<file path="src/rtl/pipe_stage_skid.sv">
`default_nettype none
// ============================================================================
// Module      : pipe_stage_skid
// Description : Ready/valid pipeline stage, either a single register
//               (SKID=0) or a two-entry skid buffer with registered in_ready.
// Revision    : 1.0 - initial release
// ============================================================================
module pipe_stage_skid #(
  parameter int DW   = 32,
  parameter int SKID = 1
) (
  input  logic          clk,
  input  logic          aclr,
  input  logic          in_valid,
  output logic          in_ready,
  input  logic [DW-1:0] in_data,
  input  logic          flush,
  output logic          out_valid,
  input  logic          out_ready,
  output logic [DW-1:0] out_data,
  output logic [1:0]    occupancy
);

  logic in_xfer;
  logic out_xfer;

  assign in_xfer  = in_valid & in_ready;
  assign out_xfer = out_valid & out_ready;

  generate
    if (SKID != 0) begin : g_skid
      typedef enum logic [1:0] {
        ST_EMPTY = 2'd0,
        ST_ONE   = 2'd1,
        ST_FULL  = 2'd2
      } state_t;

      state_t        state_q, state_d;
      logic          m_valid_q;
      logic          s_valid_q;
      logic          ready_q;
      logic [DW-1:0] m_data_q, m_data_d;
      logic [DW-1:0] s_data_q, s_data_d;

      always_comb begin
        state_d  = state_q;
        m_data_d = m_data_q;
        s_data_d = s_data_q;
        if (flush) begin
          state_d = ST_EMPTY;
        end else begin
          case (state_q)
            ST_EMPTY: begin
              if (in_xfer) begin
                state_d  = ST_ONE;
                m_data_d = in_data;
              end
            end
            ST_ONE: begin
              if (in_xfer && out_xfer) begin
                m_data_d = in_data;
              end else if (out_xfer) begin
                state_d = ST_EMPTY;
              end else if (in_xfer) begin
                state_d  = ST_FULL;
                s_data_d = in_data;
              end
            end
            ST_FULL: begin
              if (out_xfer) begin
                state_d  = ST_ONE;
                m_data_d = s_data_q;
              end
            end
            default: state_d = ST_EMPTY;
          endcase
        end
      end

      // Valid bits and in_ready are kept as flops decoded from the next
      // state so the upstream sees no combinational path from out_ready.
      always_ff @(posedge clk or posedge aclr) begin
        if (aclr) begin
          state_q   <= ST_EMPTY;
          m_valid_q <= 1'b0;
          s_valid_q <= 1'b0;
          ready_q   <= 1'b1;
          m_data_q  <= '0;
          s_data_q  <= '0;
        end else begin
          state_q   <= state_d;
          m_valid_q <= (state_d != ST_EMPTY);
          s_valid_q <= (state_d == ST_FULL);
          ready_q   <= (state_d != ST_FULL);
          m_data_q  <= m_data_d;
          s_data_q  <= s_data_d;
        end
      end

      assign in_ready  = ready_q;
      assign out_valid = m_valid_q;
      assign out_data  = m_data_q;
      assign occupancy = {1'b0, m_valid_q} + {1'b0, s_valid_q};
    end else begin : g_single
      logic          m_valid_q, m_valid_d;
      logic [DW-1:0] m_data_q, m_data_d;

      always_comb begin
        m_valid_d = m_valid_q;
        m_data_d  = m_data_q;
        if (flush) begin
          m_valid_d = 1'b0;
        end else if (in_xfer) begin
          m_valid_d = 1'b1;
          m_data_d  = in_data;
        end else if (out_xfer) begin
          m_valid_d = 1'b0;
        end
      end

      always_ff @(posedge clk or posedge aclr) begin
        if (aclr) begin
          m_valid_q <= 1'b0;
          m_data_q  <= '0;
        end else begin
          m_valid_q <= m_valid_d;
          m_data_q  <= m_data_d;
        end
      end

      assign in_ready  = out_ready | ~m_valid_q;
      assign out_valid = m_valid_q;
      assign out_data  = m_data_q;
      assign occupancy = {1'b0, m_valid_q};
    end
  endgenerate

endmodule
`default_nettype wire

</file>
<file path="config.mk">
export PLATFORM = asap7
export DESIGN_NAME = pipe_stage_skid
export DESIGN_NICKNAME = d
export VERILOG_FILES = /design/src/rtl/pipe_stage_skid.sv
export SDC_FILE = /design/constraint.sdc
export NUM_CORES = 1
export LEC_CHECK = 0
export ABC_CLOCK_PERIOD_IN_PS = 170
export BUFFER_PORTS_ARGS = -buffer_cell BUFx4_ASAP7_75t_R
export CORE_ASPECT_RATIO = 0.7
export CORE_MARGIN = 3
export CORE_UTILIZATION = 33
export CORNER = BC
export CTS_BUF_LIST = BUFx8_ASAP7_75t_R
export DETAILED_ROUTE_END_ITERATION = 7
export PLACE_DENSITY = 0.61
export SLEW_MARGIN = 20
export SYNTH_ARGS = -nofsm -noshare
export SYNTH_HDL_FRONTEND = slang
export SYNTH_SLANG_ARGS = --single-unit
</file>
<file path="constraint.sdc">
# times in ps, capacitances in fF
create_clock -name clk -period 170 [get_ports clk]
set_input_delay 8.5 -clock clk [delete_from_list [all_inputs] [get_ports clk]]
set_output_delay 8.5 -clock clk [all_outputs]
set_load 0.5 [all_outputs]
</file>
==> metrics.txt, run 1 <==
# TYPE chip_impl_metric gauge
chip_impl_metric{name="globalRoute.totalOverflow",unit=""} 0
chip_impl_metric{name="die_area",unit="um2"} 350
chip_impl_metric{name="final_nets",unit=""} 584
chip_impl_info{name="cp_class",value="reg -> reg"} 1
chip_impl_metric{name="floorplan.initialDensity",unit=""} 0.342
chip_impl_metric{name="yosys_warnings",unit=""} 1
chip_impl_metric{name="fin_worst_hold_slack",unit="ps"} 2.08
chip_impl_metric{name="dr.first_iter.drc_count",unit=""} 154
chip_impl_info{name="grt_setup_unrepaired",value="yes"} 1
chip_impl_metric{name="groute.usage.overall",unit=""} 0.0504
chip_impl_metric{name="detail_route.wirelength",unit="um"} 1510
chip_impl_metric{name="detailed_place.area",unit="um2"} 65.8
chip_impl_metric{name="p_leak",unit="nW"} 35.0
chip_impl_metric{name="grt_pass1_wl",unit="um"} 2260
chip_impl_metric{name="maxSlewViolCount",unit=""} 0
chip_impl_info{name="end_kind",value="register"} 1
chip_impl_metric{name="core",unit="um2"} 155
chip_impl_metric{name="synth_seq_cells",unit=""} 68
chip_impl_metric{name="tot_pwr",unit="W"} 0.00266
chip_impl_metric{name="htreeDepth",unit=""} 3
chip_impl_metric{name="finalInstanceArea",unit="um2"} 69.6
chip_impl_metric{name="post-route-util",unit=""} 0.450
chip_impl_metric{name="path_buf_inv",unit=""} 4
chip_impl_metric{name="drt_pass_1_iters",unit=""} 4
chip_impl_info{name="min_path_type",value="in -> reg"} 1
chip_impl_metric{name="die-width",unit="um"} 21.1
chip_impl_info{name="cp_cell_sequence",value="BUFx3 > INVx5 > OR4x2 > BUFx3 > NOR2x2 > BUFx3 > OA21x2"} 1
chip_impl_metric{name="synth_area_per_cell",unit="um2"} 0.136
chip_impl_metric{name="setup_viol_count_final",unit=""} 66
chip_impl_metric{name="synthesis.instances",unit=""} 389
chip_impl_metric{name="fill_cell_total_of_the_finished_layout",unit=""} 801
chip_impl_info{name="cts_tree",value="done"} 1
chip_impl_metric{name="antenna_violating_nets_post_route",unit=""} 0
chip_impl_metric{name="fin_crit",unit="ps"} 182
chip_impl_info{name="mostFrequentLayoutCell",value="BUFx4"} 1
chip_impl_metric{name="grt_pass1_vias",unit=""} 3924
chip_impl_metric{name="timing.critical_path.required",unit="ps"} 196
chip_impl_metric{name="max_slew_margin",unit=""} 0.713
chip_impl_metric{name="drt_drc_violations_left",unit=""} 0
chip_impl_metric{name="post-route-worst-setup-slack",unit="ps"} -12.1
chip_impl_metric{name="timing.fmax",unit="MHz"} 5490
chip_impl_info{name="layout.cells.most_common_list",value="BUFx4, INVx1, DFFASRHQNx1, TIEHIx1, OA21x2"} 1
chip_impl_metric{name="max-cap-violations",unit=""} 0
chip_impl_metric{name="synthesis.area",unit="um2"} 52.8
chip_impl_metric{name="clk_transition_reported_paths",unit="ps"} 11
chip_impl_info{name="run_status",value="finished with violations"} 1
chip_impl_metric{name="cts-buffers-inserted",unit=""} 9
chip_impl_metric{name="largest_net_degree_at_the_start_of_global_routing",unit=""} 35
chip_impl_metric{name="clock_tree.buffer_depth",unit=""} 2
chip_impl_metric{name="place.port_buffers",unit=""} 72
chip_impl_metric{name="floorplan.die.height",unit="um"} 16.6
chip_impl_metric{name="vias",unit=""} 4391
chip_impl_info{name="critPathMostFrequentCell",value="BUFx3"} 1
chip_impl_metric{name="power.density",unit="nW/um2"} 38200
chip_impl_metric{name="timing.final.hold_violations",unit=""} 0
chip_impl_info{name="cts-root-buf",value="BUFx8"} 1
chip_impl_metric{name="cp_max_fo",unit=""} 7
chip_impl_metric{name="ys_seq_area_frac",unit=""} 0.488
chip_impl_metric{name="num_io_pins",unit=""} 73
chip_impl_metric{name="placementRows",unit=""} 38
chip_impl_metric{name="antenna_cells",unit=""} 0
chip_impl_metric{name="crit_path_max_incr_delay",unit="ps"} 42
chip_impl_metric{name="fin_tns_setup",unit="ps"} -556
chip_impl_metric{name="tightestPinTransition",unit="ps"} 91.7
chip_impl_info{name="failing_checks",value="setup timing"} 1
chip_impl_metric{name="worst_clock_skew",unit="ps"} 2.00
chip_impl_info{name="cp-start-kind",value="register"} 1
chip_impl_metric{name="clock_sinks",unit=""} 68
chip_impl_metric{name="crit_arrival",unit="ps"} 208
chip_impl_info{name="crit_slowest_cell",value="DFFASRHQNx1"} 1
chip_impl_metric{name="post_synth_num_cell_types",unit=""} 23
chip_impl_metric{name="place.gp.congestion",unit=""} 0.519
chip_impl_metric{name="wl_per_cell",unit="um"} 2.40
chip_impl_metric{name="drive_gt1_frac",unit=""} 0.367
chip_impl_metric{name="post-route-period-util",unit=""} 1.07
chip_impl_metric{name="vdd_ir_drop_max",unit="V"} 0.00754
chip_impl_metric{name="insertion_delay",unit="ps"} 40
chip_impl_metric{name="synthToLayoutAreaGrowth",unit="%"} 31.7
chip_impl_info{name="critPathTopFamily",value="buffers and inverters"} 1
chip_impl_metric{name="dp_hpwl",unit="um"} 1070
chip_impl_metric{name="post_drt_via_cell_ratio",unit=""} 7.00
==> layout make-up <==
class	instances	area, um2	area share
clock inverter	3	0.160	0.00231
inverter	70	3.15	0.0453
multi-input combinational	214	21.0	0.302
tap	76	2.22	0.0319
timing repair buffer	116	12.2	0.175
clock buffer	12	2.10	0.0302
sequential	68	25.8	0.370
tie	68	2.97	0.0427
==> tightest hold or removal path: cells and delay by family <==
family,cells,cell delay [ps]
buffers and inverters,1,16
AND/OR/NAND/NOR,1,18
AO/OA/AOI/OAI,1,12
==> stage by stage <==
| stage | worst slack, ps | cells |
|---|---|---|
| floorplan | -9.52 | 456 |
| global placement | -5.65 | 598 |
| detailed placement | -7.76 | 598 |
| CTS | -7.78 | 622 |
| global route | -15.4 | 627 |
| finish | -12.1 | 627 |
==> routing by layer <==
metal	wire, um	GRT usage	part of all wire
M7	0	0	0
M5	62	0.0157	0.041
M2	576	0.113	0.38
M4	220	0.0291	0.15
M6	0	0	0
M3	647	0.0892	0.43
==> cell usage after synthesis <==
cell / n / share of area
DFFASRHQNx1: 68 / 0.49
INVx1: 68 / 0.056
OA21x2: 65 / 0.13
AO21x1: 34 / 0.056
OR3x1: 33 / 0.055
AND3x1: 32 / 0.053
AO32x1: 32 / 0.071
BUFx2: 32 / 0.044
BUFx6f: 4 / 0.011
NAND2x1: 4 / 0.0066
AND4x1: 3 / 0.0058
NOR2x1: 2 / 0.0033
OAI21x1: 2 / 0.0044
AND5x1: 1 / 0.0022
AO221x1: 1 / 0.0028
AOI21x1: 1 / 0.0022
INVx2: 1 / 0.0011
INVx3: 1 / 0.0014
NOR2x2: 1 / 0.0028
OR2x2: 1 / 0.0017
OR4x1: 1 / 0.0019
TIEHIx1: 1 / 0.00083
XOR2x2: 1 / 0.0030
==> final timing paths <==
| check | cells after the start | slack, ps | start | endpoint |
|---|---|---|---|---|
| min reg2reg | 2 | 49 | g_skid.s_data_q[17] | g_skid.s_data_q[17] |
| max in group asynchronous | 5 | 90 | aclr | out_data[9] |
| min | 3 | 2 | in_data[0] | g_skid.s_data_q[0] |
| max | 7 | -12 | g_skid.s_valid_q | g_skid.s_data_q[12] |
| max reg2reg | 7 | -12 | g_skid.s_valid_q | g_skid.s_data_q[12] |
| min in group asynchronous | 4 | 10 | aclr | out_data[6] |
==> cells by family (layout without fill, tap and decap cells) <==
| group | after synthesis | count (layout) | share of synthesized area |
|---|---|---|---|
| flops | 68 | 68 | 0.488 |
| buf+inv | 106 | 201 | 0.114 |
| xor+xnor | 1 | 1 | 0.00304 |
| simple gates | 78 | 78 | 0.132 |
| other cells | 1 | 68 | 0.000828 |
| compound gates | 135 | 135 | 0.262 |
==> sequential cells by signal, indices dropped and copies added, names as in the netlist <==
register and flops:
g_skid.s_data_q 32, g_skid.s_valid_q 1, g_skid.state_q 1, in_ready 1, out_data 32, out_valid 1
==> timing repair <==
| action | 4_1_cts | 5_1_grt |
|---|---|---|
| endpoints found under the setup margin | 44 | 66 |
| gates cloned | 2 | 3 |
| endpoints found under the hold margin | 21 | 1 |
| pin swaps | 3 | 1 |
| setup buffers | 4 | 1 |
| gates resized for setup | 8 | 6 |
| hold buffers | 3 | 1 |
==> report_power, final <==
group / internal, W / total, W / switching [W]
clock network: 0.000323 / 0.000542 / 0.000219
registers: 0.000948 / 0.00102 / 0.0000757
logic: 0.000629 / 0.00109 / 0.000465
(Power assumes the default switching activity.)
==> inputs of run 2 (changes only) <==
ABC_CLOCK_PERIOD_IN_PS = 180   (was 170)
PLACE_DENSITY = 0.59   (was 0.61)
clock period = 180 ps   (was 170 ps; I/O delays follow)
==> run 2 against run 1 <==
The flow still finishes with violations (setup timing); fmax rose by 0.20%; die area did not move; setup slack improved by 10 ps; clock-buffer cell count fell by 1; final cell count fell by 2.7%; register-to-register slack improved by 10 ps; hold slack improved by 0.42 ps; largest power group unchanged; highest routed layer unchanged.
==> metrics.txt, run 2 (same netlist as run 1, synthesis figures left out) <==
# TYPE chip_impl_metric gauge
chip_impl_info{name="run_status",value="finished with violations"} 1
chip_impl_info{name="failing_checks",value="setup timing"} 1
chip_impl_metric{name="place.gp.congestion",unit=""} 0.515
chip_impl_metric{name="place.port_buffers",unit=""} 72
chip_impl_metric{name="power.density",unit="nW/um2"} 36300
chip_impl_info{name="mostFrequentLayoutCell",value="BUFx4"} 1
chip_impl_metric{name="cp.depth",unit=""} 5
chip_impl_metric{name="floorplan.die.height",unit="um"} 16.6
chip_impl_metric{name="finalInstanceArea",unit="um2"} 67.4
chip_impl_metric{name="post_cts.repair.setup_buffers",unit=""} 0
chip_impl_metric{name="cts-buffers-inserted",unit=""} 9
chip_impl_metric{name="cp_max_fo",unit=""} 30
chip_impl_metric{name="drive_gt1_frac",unit=""} 0.348
chip_impl_metric{name="vias",unit=""} 4253
chip_impl_info{name="cp_cell_sequence",value="INVx3 > OR4x2 > BUFx6f > OA21x2 > AO32x1"} 1
chip_impl_info{name="holdCritStartpoint",value="flush"} 1
chip_impl_metric{name="die_area",unit="um2"} 350
chip_impl_metric{name="detail_route.wirelength",unit="um"} 1430
chip_impl_metric{name="dr.first_iter.drc_count",unit=""} 112
chip_impl_info{name="worstReg2RegStart",value="g_skid.s_valid_q"} 1
chip_impl_metric{name="antenna_cells",unit=""} 0
chip_impl_info{name="critPathTopFamily",value="compound AO/OA/AOI/OAI gates"} 1
chip_impl_metric{name="setup_viol_count_final",unit=""} 6
chip_impl_metric{name="m4WireLength",unit="um"} 163
chip_impl_info{name="cts_tree",value="done"} 1
chip_impl_info{name="grt_setup_unrepaired",value="yes"} 1
chip_impl_metric{name="timing.fmax",unit="MHz"} 5500
chip_impl_metric{name="clk_transition_reported_paths",unit="ps"} 11
chip_impl_metric{name="placementRows",unit=""} 38
chip_impl_info{name="crit_slowest_cell",value="DFFASRHQNx1"} 1
chip_impl_metric{name="dp_cells",unit=""} 592
chip_impl_metric{name="post-route-worst-setup-slack",unit="ps"} -1.72
chip_impl_metric{name="timing.critical_path.required",unit="ps"} 215
chip_impl_metric{name="grt_pass1_vias",unit=""} 3881
chip_impl_metric{name="vdd_ir_drop_max",unit="V"} 0.00771
chip_impl_metric{name="htreeDepth",unit=""} 3
chip_impl_metric{name="insertion_delay",unit="ps"} 40
chip_impl_metric{name="grt_pass1_wl",unit="um"} 2170
chip_impl_metric{name="num_io_pins",unit=""} 73
chip_impl_metric{name="clock_tree.buffer_depth",unit=""} 2
chip_impl_info{name="cts-root-buf",value="BUFx8"} 1
chip_impl_metric{name="die-width",unit="um"} 21.1
chip_impl_metric{name="wl_per_cell",unit="um"} 2.35
chip_impl_metric{name="tightestPinTransition",unit="ps"} 72.8
chip_impl_info{name="layout.cells.most_common_list",value="BUFx4, INVx1, DFFASRHQNx1, TIEHIx1, OA21x2"} 1
chip_impl_metric{name="max_slew_margin",unit=""} 0.772
chip_impl_info{name="worst_r2r_endpoint",value="out_data[5]"} 1
chip_impl_metric{name="r2r_cells",unit=""} 5
chip_impl_metric{name="reg2reg_setup_slack",unit="ps"} -2
chip_impl_metric{name="m2Wirelength",unit="um"} 583
chip_impl_metric{name="core",unit="um2"} 155
chip_impl_info{name="min_path_type",value="in -> reg"} 1
chip_impl_metric{name="path_buf_inv",unit=""} 2
chip_impl_metric{name="place_ws",unit="ps"} 4.44
chip_impl_metric{name="largest_net_degree_at_the_start_of_global_routing",unit=""} 35
chip_impl_metric{name="crit_path_max_incr_delay",unit="ps"} 47
chip_impl_metric{name="fin_crit",unit="ps"} 182
chip_impl_metric{name="final_nets",unit=""} 568
chip_impl_metric{name="detailed_place.area",unit="um2"} 65.0
chip_impl_metric{name="maxSlewViolCount",unit=""} 0
chip_impl_metric{name="clock_sinks",unit=""} 68
chip_impl_metric{name="drt_pass_1_iters",unit=""} 4
chip_impl_metric{name="groute.usage.overall",unit=""} 0.0481
chip_impl_metric{name="p_leak",unit="nW"} 32.2
chip_impl_metric{name="tot_pwr",unit="W"} 0.00245
chip_impl_metric{name="fin_worst_hold_slack",unit="ps"} 2.50
chip_impl_metric{name="route.m3.wl",unit="um"} 618
chip_impl_info{name="end_kind",value="register"} 1
chip_impl_info{name="holdPathEnd",value="out_valid"} 1
chip_impl_metric{name="worst_clock_skew",unit="ps"} 1.98
chip_impl_metric{name="worstHoldPathCells",unit=""} 4
chip_impl_metric{name="max-cap-violations",unit=""} 0
chip_impl_metric{name="post-route-period-util",unit=""} 1.01
chip_impl_info{name="cp-start-kind",value="register"} 1
chip_impl_metric{name="antenna_violating_nets_post_route",unit=""} 0
chip_impl_metric{name="globalRoute.totalOverflow",unit=""} 0
chip_impl_metric{name="final-instance-count-excl-fill",unit=""} 610
chip_impl_info{name="cp_class",value="reg -> reg"} 1
chip_impl_metric{name="post_drt_via_cell_ratio",unit=""} 6.97
chip_impl_metric{name="synthToLayoutAreaGrowth",unit="%"} 27.7
chip_impl_metric{name="dp_hpwl",unit="um"} 1010
chip_impl_metric{name="crit_arrival",unit="ps"} 216
chip_impl_metric{name="floorplan.initialDensity",unit=""} 0.342
chip_impl_metric{name="drt_drc_violations_left",unit=""} 0
chip_impl_metric{name="timing.final.hold_violations",unit=""} 0
run 2: changes by cell type in the layout (fill, tap and decap cells not counted), sizes merged:
cell / change
BUF: -17
run 2: worst max-delay path by stage:
stage / slack [ps] / startpoint / end
2_1_floorplan: -0.3 / g_skid.s_valid_q / g_skid.s_data_q[10]
3_3_place_gp: 7 / g_skid.s_valid_q / out_data[22]
3_5_place_dp: 4 / g_skid.s_valid_q / out_data[22]
4_1_cts: 3 / g_skid.s_valid_q / out_data[22]
5_1_grt: -2 / g_skid.s_valid_q / out_data[2]
6_report: -2 / g_skid.s_valid_q / out_data[5]
run 2: layout make-up:
type,count,area (um2)
well taps,76,2.22
tie cells,68,2.97
flip-flops and latches,68,25.8
clock inverters,3,0.175
fillers,805,87.1
multi-input cells,214,21.0
repair buffers,100,10.2
clock buffers,11,1.92
inverters,70,3.12
run 2: stage by stage:
step	TNS, ps	util
2_1_floorplan	-6.11	-
3_3_place_gp	0	0.420
3_5_place_dp	0	0.420
4_1_cts	0	0.436
5_1_grt	-13.7	0.436
6_report	-4.45	0.436
run 2: power by group:
| part | switching, W | internal (W) | leakage [nW] |
|---|---|---|---|
| sequential | 0.0000713 | 0.000895 | 7.99 |
| combinational | 0.000427 | 0.000572 | 22.5 |
| clock | 0.000203 | 0.000281 | 1.77 |
| total | 0.000701 | 0.00175 | 32.2 |
run 2: worst reg2reg max path: cells and delay by family (launching register included):
| kind | cells | stage delay, ps |
|---|---|---|
| buffers and inverters | 2 | 30 |
| AND/OR/NAND/NOR | 1 | 37 |
| flip-flops | 1 | 47 |
| AO/OA/AOI/OAI | 2 | 62 |
run 2: what timing repair did:
item	CTS	global route
setup endpoints to repair	0	32
gates resized for setup	0	2
hold buffers	4	0
hold endpoints to repair	18	0
run 2: layer usage:
metal,share of wire,global-route usage
M3,0.43,0.0841
M4,0.11,0.0255
M7,0,0
M6,0,0
M2,0.41,0.109
M5,0.047,0.0182
==> inputs of run 3 (changes only) <==
ABC_CLOCK_PERIOD_IN_PS = 230   (was 180)
clock period = 230 ps   (was 180 ps; I/O delays follow)
==> run 3 against run 2 <==
The flow now finishes without violations; flip-flop and latch count unchanged; via count down 0.96%; combinational power down 23%; first-iteration DRC count is 29% lower; clock-buffer cell count down 1; sequential power shrank 22%.
==> metrics.txt, run 3 (same netlist as run 1, synthesis figures left out) <==
# TYPE chip_impl_metric gauge
chip_impl_info{name="run_status",value="complete, no violations"} 1
chip_impl_info{name="crit_end",value="g_skid.s_data_q[1]"} 1
chip_impl_info{name="cp_cell_sequence",value="INVx3 > OR4x1 > NOR2x2 > OA21x2"} 1
chip_impl_metric{name="worstHoldPathCells",unit=""} 3
chip_impl_metric{name="antenna_cells",unit=""} 0
chip_impl_metric{name="htreeDepth",unit=""} 3
chip_impl_metric{name="drive_gt1_frac",unit=""} 0.338
chip_impl_metric{name="drt_drc_violations_left",unit=""} 0
chip_impl_metric{name="synthToLayoutAreaGrowth",unit="%"} 25.8
chip_impl_info{name="grt_setup_unrepaired",value="no"} 1
chip_impl_metric{name="post-route-util",unit=""} 0.430
chip_impl_metric{name="fin_tns_setup",unit="ps"} 0
chip_impl_metric{name="setup_viol_count_final",unit=""} 0
chip_impl_info{name="min_path_type",value="in -> reg"} 1
chip_impl_metric{name="core",unit="um2"} 155
chip_impl_metric{name="clock_tree.buffer_depth",unit=""} 2
chip_impl_metric{name="clock_sinks",unit=""} 68
chip_impl_metric{name="power.density",unit="nW/um2"} 28400
chip_impl_metric{name="timing.final.hold_violations",unit=""} 0
chip_impl_metric{name="fin_worst_hold_slack",unit="ps"} 4.52
chip_impl_metric{name="crit_path_max_incr_delay",unit="ps"} 47
chip_impl_metric{name="cts-buffers-inserted",unit=""} 9
chip_impl_metric{name="tot_pwr",unit="W"} 0.00189
chip_impl_metric{name="fin_crit",unit="ps"} 193
chip_impl_info{name="cp-start-kind",value="register"} 1
chip_impl_metric{name="crit_arrival",unit="ps"} 218
chip_impl_metric{name="post_cts.repair.setup_buffers",unit=""} 0
chip_impl_info{name="cts-root-buf",value="BUFx8"} 1
chip_impl_metric{name="p_leak",unit="nW"} 30.9
chip_impl_metric{name="dp_cells",unit=""} 588
chip_impl_metric{name="dr.first_iter.drc_count",unit=""} 79
chip_impl_metric{name="reg2reg_setup_slack",unit="ps"} 37
chip_impl_metric{name="m2Wirelength",unit="um"} 543
chip_impl_metric{name="clk_transition_reported_paths",unit="ps"} 12
chip_impl_metric{name="vias",unit=""} 4212
chip_impl_metric{name="num_io_pins",unit=""} 73
chip_impl_metric{name="grt_pass1_wl",unit="um"} 2200
chip_impl_metric{name="vdd_ir_drop_max",unit="V"} 0.00615
chip_impl_metric{name="m4WireLength",unit="um"} 198
chip_impl_metric{name="placementRows",unit=""} 38
chip_impl_metric{name="place.gp.congestion",unit=""} 0.526
chip_impl_info{name="end_kind",value="register"} 1
chip_impl_metric{name="grt_pass1_vias",unit=""} 3775
chip_impl_metric{name="timing.fmax",unit="MHz"} 5190
chip_impl_info{name="worstReg2RegStart",value="g_skid.s_valid_q"} 1
chip_impl_metric{name="die_area",unit="um2"} 350
chip_impl_metric{name="drt_pass_1_iters",unit=""} 4
chip_impl_metric{name="groute.usage.overall",unit=""} 0.0491
chip_impl_metric{name="detail_route.wirelength",unit="um"} 1440
chip_impl_metric{name="largest_net_degree_at_the_start_of_global_routing",unit=""} 37
chip_impl_info{name="layout.cells.most_common_list",value="BUFx4, INVx1, DFFASRHQNx1, TIEHIx1, OA21x2"} 1
chip_impl_metric{name="tightestPinTransition",unit="ps"} 111
chip_impl_metric{name="ctsHoldBuffers",unit=""} 3
chip_impl_metric{name="die-width",unit="um"} 21.1
chip_impl_metric{name="maxSlewViolCount",unit=""} 0
chip_impl_metric{name="r2r_cells",unit=""} 4
chip_impl_metric{name="max-cap-violations",unit=""} 0
chip_impl_metric{name="final-instance-count-excl-fill",unit=""} 605
chip_impl_metric{name="floorplan.initialDensity",unit=""} 0.342
chip_impl_info{name="worst_r2r_endpoint",value="g_skid.s_data_q[1]"} 1
chip_impl_metric{name="max_slew_margin",unit=""} 0.653
chip_impl_metric{name="floorplan.die.height",unit="um"} 16.6
chip_impl_info{name="crit_slowest_cell",value="DFFASRHQNx1"} 1
chip_impl_metric{name="globalRoute.totalOverflow",unit=""} 0
chip_impl_metric{name="post_drt_via_cell_ratio",unit=""} 6.96
chip_impl_metric{name="post-route-period-util",unit=""} 0.838
chip_impl_metric{name="place.port_buffers",unit=""} 72
chip_impl_info{name="cp-startpoint",value="g_skid.s_valid_q"} 1
chip_impl_metric{name="timing.critical_path.required",unit="ps"} 256
chip_impl_metric{name="worst_clock_skew",unit="ps"} 1.90
chip_impl_metric{name="antenna_violating_nets_post_route",unit=""} 0
chip_impl_metric{name="route.m3.wl",unit="um"} 644
chip_impl_metric{name="insertion_delay",unit="ps"} 40
chip_impl_metric{name="final_nets",unit=""} 563
chip_impl_info{name="cts_tree",value="done"} 1
chip_impl_info{name="cp_class",value="reg -> reg"} 1
chip_impl_metric{name="cp_max_fo",unit=""} 34
chip_impl_metric{name="dp_hpwl",unit="um"} 1000
chip_impl_info{name="mostFrequentLayoutCell",value="BUFx4"} 1
chip_impl_metric{name="post_cts_resized",unit=""} 0
chip_impl_metric{name="wl_per_cell",unit="um"} 2.39
[run 3: cell types whose count changed in the layout (fill, tap and decap cells not counted), sizes merged]
cell / before / now
BUF: 111 / 105
INV: 73 / 74
[run 3: final cells by class]
| cell class | instances | area, um2 |
|---|---|---|
| timing repair buffer | 95 | 9.43 |
| multi-input combinational | 214 | 21.0 |
| tap | 76 | 2.22 |
| clock inverter | 4 | 0.219 |
| tie | 68 | 2.97 |
| fill | 799 | 88.1 |
| inverter | 70 | 3.12 |
| sequential | 68 | 25.8 |
| clock buffer | 10 | 1.75 |
[run 3: worst min path at each step]
stage | from | to | slack (ps)
after detailed placement | flush | out_valid | 24
after global placement | flush | out_valid | 24
after floorplan | flush | out_valid | 6
after CTS | in_data[14] | g_skid.s_data_q[14] | 3
after global routing | flush | out_valid | 3
final | in_data[14] | g_skid.s_data_q[14] | 5
[run 3: routing by layer]
metal  track usage  vias to the layer above  share of wire
M1               -                     1544              -
M2           0.104                     2348           0.38
M3          0.0887                      268           0.45
M4          0.0329                       50           0.14
M5          0.0156                        2          0.039
M6               0                        0              0
M7               0                        -              0
[run 3: critical path, delay by kind of cell (launching register included)]
family / cells / cell delay, ps
flip-flops: 1 / 47
AND/OR/NAND/NOR: 2 / 77
AO/OA/AOI/OAI: 1 / 29
buffers and inverters: 1 / 9
[run 3: power by group]
| group | leakage (nW) | switching [W] | total [W] | internal (W) |
|---|---|---|---|---|
| combinational | 21.3 | 0.000333 | 0.000773 | 0.000440 |
| clock | 1.64 | 0.000158 | 0.000358 | 0.000201 |
| sequential | 7.99 | 0.0000558 | 0.000756 | 0.000700 |
[run 3: through the flow]
step	cell area, um2	worst slack, ps
after CTS	66.5	42.7
after detailed placement	64.3	44.5
after global routing	66.5	29.7
after global placement	64.3	46.5
after floorplan	55.7	39.1
final	66.5	37.3
